**src/rtl/mips_fetch_unit.sv**
```systemverilog
// mips_fetch_unit: PC owner and in-order fetch queue between instruction memory and decode.
// Define FETCH_DELAY_SLOT_EN to preserve the branch delay slot on redirect.
module mips_fetch_unit #(
    parameter int ADDR_WIDTH = 32,
    parameter int DATA_WIDTH = 32,
    parameter logic [ADDR_WIDTH-1:0] RESET_VECTOR = ADDR_WIDTH'(32'hBFC0_0000),
    parameter logic [ADDR_WIDTH-1:0] HALT_ADDRESS = ADDR_WIDTH'(32'h0000_0000),
    parameter int QUEUE_DEPTH = 2
) (
    input  logic                  clk,
    input  logic                  reset,
    input  logic                  clk_enable,
    output logic [ADDR_WIDTH-1:0] instr_address,
    input  logic [DATA_WIDTH-1:0] instr_readdata,
    output logic                  out_valid,
    output logic [DATA_WIDTH-1:0] out_instr,
    output logic [ADDR_WIDTH-1:0] out_pc,
    output logic [ADDR_WIDTH-1:0] out_pc_plus_four,
    input  logic                  deq_ready,
    input  logic                  redirect_valid,
    input  logic [ADDR_WIDTH-1:0] redirect_target,
    output logic                  active
);
    localparam int PW = $clog2(QUEUE_DEPTH);
    localparam int CW = PW + 1;

    logic [ADDR_WIDTH-1:0] pc;
    logic [DATA_WIDTH-1:0] instr_q [QUEUE_DEPTH];
    logic [ADDR_WIDTH-1:0] pc_q [QUEUE_DEPTH];
    logic [PW-1:0] head, tail, head_n, tail_n;
    logic [CW-1:0] count, count_n;
    logic pop, redir, fetch, push;

    assign instr_address    = pc;
    assign out_valid        = count != '0;
    assign out_instr        = instr_q[head];
    assign out_pc           = pc_q[head];
    assign out_pc_plus_four = pc_q[head] + ADDR_WIDTH'(4);

`ifdef FETCH_DELAY_SLOT_EN
    logic keep_slot;
    // An entry behind the branch is the delay slot; otherwise the current fetch becomes it.
    always_comb begin
        pop       = out_valid && deq_ready;
        redir     = redirect_valid && pop;
        fetch     = active && pc != HALT_ADDRESS && (count < CW'(QUEUE_DEPTH) || pop);
        keep_slot = count >= CW'(2);
        push      = fetch && !(redir && keep_slot);
        head_n    = head + PW'(pop);
        tail_n    = (redir && keep_slot) ? head + PW'(2) : tail + PW'(push);
        count_n   = redir ? CW'(keep_slot || push) : count + CW'(push) - CW'(pop);
    end
`else
    always_comb begin
        pop     = out_valid && deq_ready;
        redir   = redirect_valid && pop;
        fetch   = active && pc != HALT_ADDRESS && (count < CW'(QUEUE_DEPTH) || pop);
        push    = fetch && !redir;
        head_n  = redir ? tail : head + PW'(pop);
        tail_n  = tail + PW'(push);
        count_n = redir ? '0 : count + CW'(push) - CW'(pop);
    end
`endif

    always_ff @(posedge clk) begin
        if (reset) begin
            pc     <= RESET_VECTOR;
            head   <= '0;
            tail   <= '0;
            count  <= '0;
            active <= 1'b1;
        end else if (clk_enable) begin
            pc     <= redir ? redirect_target : push ? pc + ADDR_WIDTH'(4) : pc;
            head   <= head_n;
            tail   <= tail_n;
            count  <= count_n;
            active <= active && !(pc == HALT_ADDRESS && count == '0);
        end
    end

    always_ff @(posedge clk) begin
        if (!reset && clk_enable && push) begin
            instr_q[tail] <= instr_readdata;
            pc_q[tail]    <= pc;
        end
    end
endmodule

```
**config.mk**
```make
export PLATFORM = ihp-sg13g2
export DESIGN_NAME = mips_fetch_unit
export DESIGN_NICKNAME = d
export VERILOG_FILES = /design/src/rtl/mips_fetch_unit.sv
export SDC_FILE = /design/constraint.sdc
export NUM_CORES = 1
export LEC_CHECK = 0
export ABC_CLOCK_PERIOD_IN_PS = 1800
export BUFFER_PORTS_ARGS = -buffer_cell sg13g2_buf_2
export CORE_MARGIN = 22
export CORE_UTILIZATION = 48
export DETAILED_ROUTE_END_ITERATION = 7
export PLACE_DENSITY = 0.77
export SLEW_MARGIN = 40
export SYNTH_ARGS = -nofsm -noshare
export SYNTH_HDL_FRONTEND = slang
export SYNTH_SLANG_ARGS = --single-unit
```
**constraint.sdc**
```tcl
create_clock -name clk -period 1.8 [get_ports clk]
set_input_delay 0.09 -clock clk [delete_from_list [all_inputs] [get_ports clk]]
set_output_delay 0.09 -clock clk [all_outputs]
set_load 0.01 [all_outputs]
```
Word level (Yosys, flattened, before mapping):

Memories as Yosys holds them, arrays and structs flattened. A register that Yosys moved wholly into a read port is not among the register bits.
Cells that the tools add are included.

* $add $sub $neg: 6
* $lt $le $gt $ge: 1
* muxes and demuxes: 10
* reduce and logical (&&, ||, !) cells: 19

Operator list (number)
* 32-bit by 3-bit adder with 32-bit output (second input constant): 2
* 32-bit 2-to-1 mux: 2
* 32-bit zero test: 1
* 32-bit nonzero test: 1
* 1-bit logical AND: 9
* 1-bit 2-to-1 mux: 7
* 2-bit nonzero test: 2
* 1-bit zero test: 3
* 1-bit adder: 2
* 2-bit by 1-bit adder with 2-bit output: 1
* 2-bit zero test: 1
* 2-bit less-than comparator (second input constant): 1
* 2-bit 2-to-1 mux: 1
* 2-bit AND reduction: 1
* 2-bit by 1-bit subtractor with 2-bit output: 1
* 1-bit logical OR: 1

* register bits: 37
* RAM bits: 128
* input bits: 69
* output and inout bits: 130
* word-level logic and storage cells: 43
* memories kept: 2

Memories
* instr_q: depth 2, width 32, rd ports 1, clocked after memory_dff 1, wr ports 1, line 28 `logic [DATA_WIDTH-1:0] instr_q [QUEUE_DEPTH];`
* pc_q: depth 2, width 32, rd ports 1, clocked after memory_dff 1, wr ports 1, line 29 `logic [ADDR_WIDTH-1:0] pc_q [QUEUE_DEPTH];`

Logic depth before layout (Yosys ltp):

Gate-level depths: netlist of the first run.

* depth after elaboration: 8
* gate-level depth with buffers: 11
* gate-level depth less buffers: 6

Least setup slack after synthesis of the first run:

OpenSTA, ideal clock, no wires.

* path kind: register to register
* from: register count[0]
* to: memory pc_q[0][12]
* library setup time: 0.122 ns
* data arrival time: 1.344 ns
* data required time: 1.678 ns
* setup slack: 0.334 ns
* cell stages (with the launch flop): 12
* buffers on the path: 6
* clock period less this slack: 1.466 ns
* cells stage by stage: dfrbpq_1 buf_2 or2_1 buf_2 nor2b_1 buf_1 or3_1 buf_8 nor3_2 buf_16 buf_16 mux2_1

* longest elaborated chain between the ends: 8
* elaborated cells on any way between the ends: 11
* classes of those cells: 1 x order compare; 2 x mux; 8 x reduce/logical

RTL lines
* start, declared: line 31 `logic [CW-1:0] count, count_n;`
* start signal, assigned: line 76 `count <= count_n;`
* 2-bit nonzero test *: line 35 `assign out_valid = count != '0;`
* named net out_valid: line 15 `output logic out_valid,`
* 1-bit logical AND *: line 55 `pop = out_valid && deq_ready;`
* 1-bit logical OR / 1-bit logical AND (equally long branches): line 57, 56
* 1-bit logical AND / 1-bit zero test (equally long branches): line 57, 58
* 1-bit logical AND *: line 58 `push = fetch && !redir;`
* 1-bit logical AND *: line 82 `if (!reset && clk_enable && push) begin`
* 1-bit 2-to-1 mux *: line 82
* 1-bit 2-to-1 mux (implied by the code) *: line 84 `pc_q[tail] <= pc;`
* end, declared: line 29

Mark *: on every way through the listed nets, which the timed path passes. The rest lies on a longest branch.

==> results of run 1 <==
through the flow:
step                cell area (sq um)  std cells
finish                          22100       1370
global route                    22100       1370
CTS                             21900       1356
detailed placement              19500       1242
global placement                19500       1240
floorplan                       18000       1006
sequential cells by signal, summed over array words and instances (netlist names), named ones only:
register	count
active	1
tail	1
count	2
instr_q	64
pc_q	64
instr_address	32
head	1
power breakdown:
group	internal (mW)	switching, mW
logic	0.849	0.637
clock network	2.64	1.22
registers	5.77	0.246
total	9.27	2.11
kinds of logic after synthesis:
kind of cell	Yosys count	synth area share, %
multiplexers	193	20.9
XOR/XNOR	24	2.07
buffers and inverters	107	9.31
AND/OR/NAND/NOR	214	11.5
AO/OA/AOI/OAI	136	7.90
other	1	0.0432
flip-flops	166	48.3
worst reg2reg max path, stage by stage (launching register included):
cell and delay [ps]:
dfrbpq_1 180, nor4_1 200, nand4_1 210, o21ai_1 160, or3_1 170, nor3_2 90, buf_8 110, buf_8 80
buf_1 190, mux2_1 190
final timing paths:
| check | to | slack [ps] | cells past startpoint |
|---|---|---|---|
| setup / recovery | out_pc_plus_four[31] | -110 | 9 |
| hold / removal | instr_address[6] | 10 | 4 |
| setup reg to reg | pc_q[1][18] | 110 | 9 |
| hold reg to reg | instr_q[1][4] | 310 | 1 |
placed cells by master (no fill, tap or decap), drive strengths merged, types with 13 or more instances in the layout:
| cell type | synthesis | final |
|---|---|---|
| nand4 | 20 | 20 |
| nand2 | 46 | 46 |
| nor3 | 17 | 17 |
| nor4 | 13 | 13 |
| dfrbpq | 166 | 166 |
| and2 | 18 | 18 |
| xnor2 | 14 | 14 |
| nand3 | 25 | 25 |
| a21oi | 54 | 54 |
| dlygate4sd3 | 0 | 42 |
| tiehi | 1 | 166 |
| mux2 | 193 | 193 |
| inv | 20 | 26 |
| a21o | 18 | 18 |
| buf | 87 | 403 |
| nor2 | 39 | 39 |
| o21ai | 57 | 57 |
layout make-up:
cell class / instances / area share [%]
Sequential cell: 166 / 36.8
Inverter: 20 / 0.493
Multi-Input combinational cell: 567 / 32.5
Tie cell: 166 / 5.45
Timing Repair Buffer: 396 / 17.8
Clock buffer: 49 / 6.81
Clock inverter: 6 / 0.148
metal layers:
| metal | GRT usage (%) | part of all wire (%) | up-vias |
|---|---|---|---|
| Metal5 | 0 | 0 | - |
| Metal4 | 0.302 | 2.6 | 0 |
| Metal3 | 14.9 | 45 | 161 |
| Metal2 | 22.9 | 53 | 3526 |
| Metal1 | - | - | 3963 |
what timing repair did:
item	4_1_cts	5_1_grt
setup buffers	17	15
endpoints found under the setup margin	43	56
cloned	0	0
hold endpoints to repair	75	0
pin swaps	18	13
hold buffers	42	0
gates resized for setup	24	18
==> results.json, run 1 <==
{
  "hp-class": "in2reg",
  "synthTopCellsByArea": "dfrbpq_1 (48%), mux2_1 (20%), buf_16 (4.3%), o21ai_1 (3.1%), a21oi_1 (2.9%)",
  "synth_top_cell_area_share_pct": 48.3,
  "die_h_um": 231,
  "end_kind": "output pin",
  "yosysWarningCount": 1,
  "cts_sinks": 166,
  "layout-drive-gt1-share_pct": 22.8,
  "cp.arrival_ps": 1820,
  "synth_seq_cells": 166,
  "clock_path_buffers": 3,
  "io_buffer_count": 198,
  "wl_metal2_um": 20200,
  "antennaDiodeCount": 0,
  "reg2reg_from": "instr_address[25]",
  "post-route-drc-count": 0,
  "via_per_inst": 5.58,
  "outcome": "finished, violations left",
  "tns_ps": -884,
  "seq_area_sq_mm": 0.00813,
  "cp.required_ps": 1710,
  "cts_tree": "built",
  "insertion_delay_ps": 370,
  "grt_overflow": 0,
  "setup_viol": 13,
  "critical-path-max-stage-delay_ps": 230,
  "grt_max_degree": 17,
  "numCtsBuffers": 49,
  "wl_per_cell_um": 28.0,
  "maxCapViolCount": 0,
  "row_count": 49,
  "cp_cell_sequence": "buf_1, mux2_1, and3_1, nand3_1, nor3_2, buf_2, nand3_1, xnor2_1, buf_2",
  "synth_most_common_cell": "mux2_1",
  "wl_metal3_um": 17200,
  "grt_pass1_vias": 8035,
  "gp_congestion": 0.579,
  "dr.first_iter.drc_count": 341,
  "nFillCells": 1641,
  "crit_slowest_cell": "and3_1",
  "ir_drop_mv": 9.81,
  "clock-root-buffer": "buf_8",
  "synth.cell_area_sq_mm": 0.0168,
  "timing.fmax_ghz": 0.523,
  "initial_utilization_pct": 48.6,
  "synthFlopType": "dfrbpq_1",
  "multiInputGateArea_sq_mm": 0.00719,
  "htree_levels": 5,
  "die_w_um": 231,
  "rsz0062_at_grt": "yes",
  "p_leak_nw": 959,
  "dp_hpwl_um": 29300,
  "core_area_sq_mm": 0.0346,
  "antenna_found_initial": 0,
  "cp_num_buf_inv": 3,
  "worst_slew_pin_slew_ps": 324,
  "clkTransAtPathRegs_ps": 30,
  "finalPower_mw": 11.4,
  "syn_area_per_cell_sq_um": 20.0,
  "synth.yosys.seq_area_share_pct": 48.3,
  "crit_family": "simple AND/OR/NAND/NOR gates",
  "powerDensity_mw_per_mm2": 515,
  "area_growth_pct": 31.4,
  "fanout_violations": 1,
  "grt_pass1_wl_um": 57400,
  "synth_common_cells": "mux2_1 (190), dfrbpq_1 (166), o21ai_1 (57)",
  "critPathKind": "reg2out",
  "final_util_pct": 63.9,
  "startpoint_type": "flip-flop",
  "ys_types": 36,
  "slew_headroom_pct": 87.1,
  "wl_um": 38400,
  "fin_skew_ps": 10.9,
  "violations": "max-fanout violations, negative setup slack",
  "antenna_left": 0,
  "drt-pass1-iter-count": 5,
  "fin_crit_ps": 1910,
  "hold_viol_final": 0,
  "fin_nets": 1435,
  "die-area_sq_mm": 0.0534,
  "setup_ws_ps": -113,
  "critical_path.max_fanout": 5,
  "num_tap_cells": 0,
  "finalMaxSlewViolations": 0,
  "hp-start": "redirect_target[6]",
  "gr-usage-all-layers_pct": 9.28,
  "fin_crit_sh_pct": 106,
  "place_ws_ps": -82.2,
  "ioPinCount": 199,
  "metal4WireLength_um": 992,
  "syn_inst": 841,
  "vias": 7650,
  "yosysTopAreaCell": "dfrbpq_1",
  "fin_hold_ws_ps": 14.3
}
Note: power is estimated with default switching activity, not from simulation.
==> run 2: changes to the inputs <==
==> constraint.sdc (replaced) <==
create_clock -name clk -period 1.8 [get_ports clk]
set_input_delay 0.36 -clock clk [delete_from_list [all_inputs] [get_ports clk]]
set_output_delay 0.36 -clock clk [all_outputs]
set_load 0.01 [all_outputs]
==> run 2 against run 1 <==
Against the previous run:
- sequential share of layout area grew 0.86 points
- cell area shrank 2.3%
- clock power is essentially flat
- global-route usage shrank 0.18 points
- via count shrank 1.6%
- the run still ends with max-fanout violations, negative setup slack unresolved
- highest routed layer unchanged
- clock-buffer cell count is the same
- non-clock buffer count shrank 27
- core utilization shrank 1.5 points
==> results.json, run 2 (synthesis results as in run 1) <==
{
  "dr.first_iter.drc_count": 472,
  "drt-pass1-iter-count": 5,
  "startpoint_type": "flip-flop",
  "post-route-drc-count": 0,
  "placedCellCount": 1254,
  "cp.arrival_ps": 1790,
  "fanout_violations": 1,
  "p_leak_nw": 974,
  "io_buffer_count": 198,
  "gp_congestion": 0.580,
  "finalMaxSlewViolations": 0,
  "timing.fmax_ghz": 0.466,
  "finalInstanceArea_sq_mm": 0.0216,
  "die-area_sq_mm": 0.0534,
  "cts_tree": "built",
  "via_per_inst": 5.61,
  "final_cell_mix": "buf_2 (216), mux2_1 (190), tiehi (166)",
  "cp.required_ps": 1440,
  "regToRegSetupSlack_ps": 140,
  "end_kind": "output pin",
  "clkTransAtPathRegs_ps": 30,
  "grt_pass1_wl_um": 56300,
  "outcome": "finished, violations left",
  "fin_crit_ps": 2150,
  "nFillCells": 1691,
  "dpl_cell_area_sq_mm": 0.0195,
  "dp_hpwl_um": 29000,
  "setup_viol": 26,
  "reg2reg_to": "instr_address[22]",
  "area_growth_pct": 28.4,
  "insertion_delay_ps": 370,
  "violations": "max-fanout violations, negative setup slack",
  "slew_headroom_pct": 86.3,
  "hold_viol_final": 0,
  "hp-class": "in2reg",
  "row_count": 49,
  "r2r_cells": 9,
  "layout-drive-gt1-share_pct": 24.0,
  "vias": 7530,
  "fin_hold_ws_ps": 159,
  "cts-hold-fix-buffers": 0,
  "clock_path_buffers": 3,
  "clock-root-buffer": "buf_8",
  "antenna_left": 0,
  "grt_pass1_vias": 7852,
  "grt_overflow": 0,
  "gr-usage-all-layers_pct": 9.10,
  "ioPinCount": 199,
  "wl_um": 37500,
  "place_ws_ps": -32.8,
  "die_w_um": 231,
  "core_area_sq_mm": 0.0346,
  "worst_slew_pin_slew_ps": 344,
  "antenna_found_initial": 0,
  "rsz0062_at_grt": "yes",
  "setup_ws_ps": -348,
  "ir_drop_mv": 6.41,
  "fin_nets": 1408,
  "powerDensity_mw_per_mm2": 524,
  "initial_utilization_pct": 48.6,
  "fin_skew_ps": 16.3,
  "wl_per_cell_um": 27.9,
  "htree_levels": 5,
  "fin_cells": 1343,
  "reg2reg_from": "instr_address[3]",
  "cts_sinks": 166,
  "die_h_um": 231,
  "grt_max_degree": 17,
  "antennaDiodeCount": 0,
  "crit_end": "out_pc_plus_four[25]",
  "num_tap_cells": 0,
  "tns_ps": -6190,
  "maxCapViolCount": 0,
  "numCtsBuffers": 49,
  "fin_crit_sh_pct": 119,
  "critPathKind": "reg2out",
  "final_common_cell": "buf_2",
  "critical_path.max_fanout": 7
}
run 2: cell types whose count changed in the layout (fill, tap and decap cells not counted), sizes merged:
cell / change
buf: +15
dlygate4sd3: -42
run 2: report_power, final:
part	internal [mW]	switching [mW]	total, mW
Sequential	5.77	0.241	6.01
Clock	2.64	1.24	3.88
Combinational	0.803	0.616	1.42
run 2: layout make-up:
cell class	instances	area, sq um	area share, %
timing repair buffer	369	3430	15.9
sequential	166	8130	37.7
multi-input combinational	567	7190	33.3
clock buffer	49	1500	6.96
inverter	20	109	0.504
clock inverter	6	32.7	0.151
tie	166	1200	5.58
run 2: critical path, stage by stage (launching register included):
cell and delay, ps:
dfrbpq_2 210, buf_8 90, nand3b_1 120, a22oi_1 140
nand4_1 160, buf_4 120, buf_1 80, or2_2 170
nand3b_1 130, xnor2_1 110, buf_2 90
run 2: repair_timing:
item / 4_1_cts / 5_1_grt
endpoints found under the setup margin: 58 / 75
setup buffers: 26 / 18
pin swaps: 22 / 12
resized for setup: 37 / 23
run 2: how the worst min path moves through the flow:
stage	start	cells after the start	slack, ps	end
after floorplan	pc_q[0][5]	1	300	pc_q[0][5]
final	redirect_target[0]	3	160	instr_address[0]
after detailed placement	pc_q[0][11]	1	310	pc_q[0][11]
after global placement	instr_q[1][29]	1	310	instr_q[1][29]
after global routing	instr_readdata[31]	2	140	instr_q[1][31]
after CTS	redirect_target[0]	3	140	instr_address[0]
run 2: per-stage QoR:
| step | power (mW) | utilization [%] |
|---|---|---|
| 2_1_floorplan | 6.94 | - |
| 3_3_place_gp | 7.38 | 56.4 |
| 3_5_place_dp | 7.42 | 56.4 |
| 4_1_cts | 11.3 | 61.9 |
| 5_1_grt | 11.7 | 62.5 |
| 6_report | 11.3 | 62.5 |
run 2: per-layer routing:
layer   vias up  global-route usage (%)  part of all wire, %  routed length, um
Metal1     3917                       -                    -                  -
Metal2     3431                    22.8                   52              19600
Metal3      182                    14.5                   45              16900
Metal4        0                  0.0571                  2.6                961
Metal5        -                       0                    0                  0
==> run 3: changes to the inputs <==
Settings changed: CAP_MARGIN set to 40, MAX_ROUTING_LAYER set to Metal4.
==> run 3 against run 2 <==
Against the previous run:
- the run still ends with max-fanout violations, negative setup slack unresolved
- maximum frequency increased by 0.22%
- cell count about the same
- non-clock buffer count increased by 1
- sequential power about the same
- core utilization increased by 0.068 points
- clock power about the same
- setup slack improved by 4.8 ps
- clock skew about the same
- global-route usage increased by 3.5 points
- largest cell class unchanged
- highest routed layer unchanged
==> results.json, run 3 (synthesis results as in run 1) <==
{
  "crit_family": "simple AND/OR/NAND/NOR gates",
  "fin_nets": 1409,
  "grt_max_degree": 17,
  "p_comb_share_pct": 12.6,
  "finalMaxSlewViolations": 0,
  "wl_metal2_um": 19500,
  "initial_utilization_pct": 48.6,
  "outcome": "finished, violations left",
  "clkTransAtPathRegs_ps": 30,
  "clock_path_buffers": 3,
  "seq_power_share_pct": 53.2,
  "finalPower_mw": 11.3,
  "fin_hold_ws_ps": 159,
  "wl_per_cell_um": 27.9,
  "dr.first_iter.drc_count": 436,
  "grt_pass1_vias": 7881,
  "vias": 7526,
  "cts_sinks": 166,
  "violations": "max-fanout violations, negative setup slack",
  "slew_headroom_pct": 87.1,
  "post-route-drc-count": 0,
  "highest_layer": "Metal4",
  "htree_levels": 5,
  "cp_cell_sequence": "buf_8, nand3b_1, a22oi_1, nand4_1, buf_4, buf_1, or2_2, nand3b_1, xnor2_1, buf_2",
  "gp_congestion": 0.726,
  "critical-path-max-stage-delay_ps": 210,
  "p_leak_nw": 973,
  "io_buffer_count": 198,
  "die-area_sq_mm": 0.0534,
  "metal4WireLength_um": 1080,
  "antenna_found_initial": 0,
  "cp_num_buf_inv": 4,
  "place_ws_ps": -32.8,
  "grt_pass1_wl_um": 56500,
  "clkPwrFrac_pct": 34.3,
  "die_h_um": 231,
  "antennaDiodeCount": 0,
  "worst_slew_pin_slew_ps": 323,
  "num_tap_cells": 0,
  "numCtsBuffers": 49,
  "drt-pass1-iter-count": 4,
  "timing.fmax_ghz": 0.467,
  "layout-drive-gt1-share_pct": 24.0,
  "final_cell_mix": "buf_2 (216), mux2_1 (190), tiehi (166)",
  "cp_common_cell": "nand3b_1",
  "cts_tree": "built",
  "powerDensity_mw_per_mm2": 523,
  "setup_viol": 26,
  "cp.arrival_ps": 1780,
  "rsz0062_at_grt": "yes",
  "p_int_mw": 9.22,
  "wl_metal3_um": 16900,
  "fanout_violations": 1,
  "crit_slowest_cell": "dfrbpq_2",
  "die_w_um": 231,
  "ir_drop_mv": 6.43,
  "maxCapViolCount": 0,
  "startpoint_type": "flip-flop",
  "grt_overflow": 0,
  "critPathKind": "reg2out",
  "multiInputGateArea_sq_mm": 0.00719,
  "insertion_delay_ps": 380,
  "core_area_sq_mm": 0.0346,
  "critical_path.max_fanout": 7,
  "end_kind": "output pin",
  "clock-root-buffer": "buf_8",
  "antenna_left": 0,
  "tns_ps": -6230,
  "area_growth_pct": 28.6,
  "cp.required_ps": 1440,
  "dp_hpwl_um": 29000,
  "final_common_cell": "buf_2",
  "setup_ws_ps": -343,
  "fin_skew_ps": 16.5,
  "netSwitchingPower_mw": 2.09,
  "p_sw_share_pct": 18.5,
  "final_util_pct": 62.5,
  "fin_crit_sh_pct": 119,
  "via_per_inst": 5.60,
  "nFillCells": 1690,
  "seq_area_sq_mm": 0.00813,
  "ioPinCount": 199,
  "fin_crit_ps": 2140,
  "hold_viol_final": 0,
  "hp-class": "in2reg",
  "row_count": 49,
  "gr-usage-all-layers_pct": 12.6,
  "wl_um": 37500
}
==> run 3: cell types whose count changed in the layout (fill, tap and decap cells not counted), sizes merged <==
cell,change
buf,+1
==> run 3: layout make-up <==
cell class                 instances  area share (%)
multi-input combinational        567            33.2
sequential                       166            37.6
tie                              166            5.57
clock inverter                     6           0.151
timing repair buffer             370            16.0
inverter                          20           0.503
clock buffer                      49            6.96
==> run 3: what timing repair did <==
item	4_1_cts	5_1_grt
setup buffers	26	19
hold buffers	0	0
endpoints found under the setup margin	58	73
pin swaps	22	12
gates resized for setup	37	23
hold endpoints to repair	0	0
==> run 3: worst reg2reg max path, delay by kind of cell, from the launching register on <==
family | cells | stage delay (ps)
and+or+nand+nor | 2 | 470
AOI/OAI and AO/OA | 4 | 450
buffers and inverters | 3 | 440
DFF | 1 | 180
==> run 3: per-stage QoR <==
stage          cell area (sq um)  instances
3_5_place_dp               19500       1254
6_report                   21600       1344
2_1_floorplan              18000       1006
3_3_place_gp               19500       1254
5_1_grt                    21600       1344
4_1_cts                    21400       1334
==> run 3: power by group through the flow <==
stage	logic, mW	clock network, mW	registers, mW
after CTS	1.41	3.92	6.01
final	1.42	3.88	6.01
after global placement	1.35	0	6.02
after floorplan	0.978	0	5.96
after global routing	1.54	4.09	6.06
after detailed placement	1.38	0	6.05
==> run 3: path summary, 6_finish.rpt <==
check / startpoint / end / slack, ps / cells after the start
worst max-delay path: flip-flop / out_pc_plus_four[25] / -340 / 10
worst min-delay path: redirect_target[0] / instr_address[0] / 160 / 3
worst max register to register: instr_address[3] / instr_address[22] / 150 / 9
worst min register to register: pc_q[0][29] / pc_q[0][29] / 310 / 1
==> run 3: per-layer routing <==
layer	global-route usage [%]	vias to the layer above
Metal2	22.9	3416
Metal4	0.0571	0
Metal1	-	3919
Metal5	-	-
Metal3	14.5	191
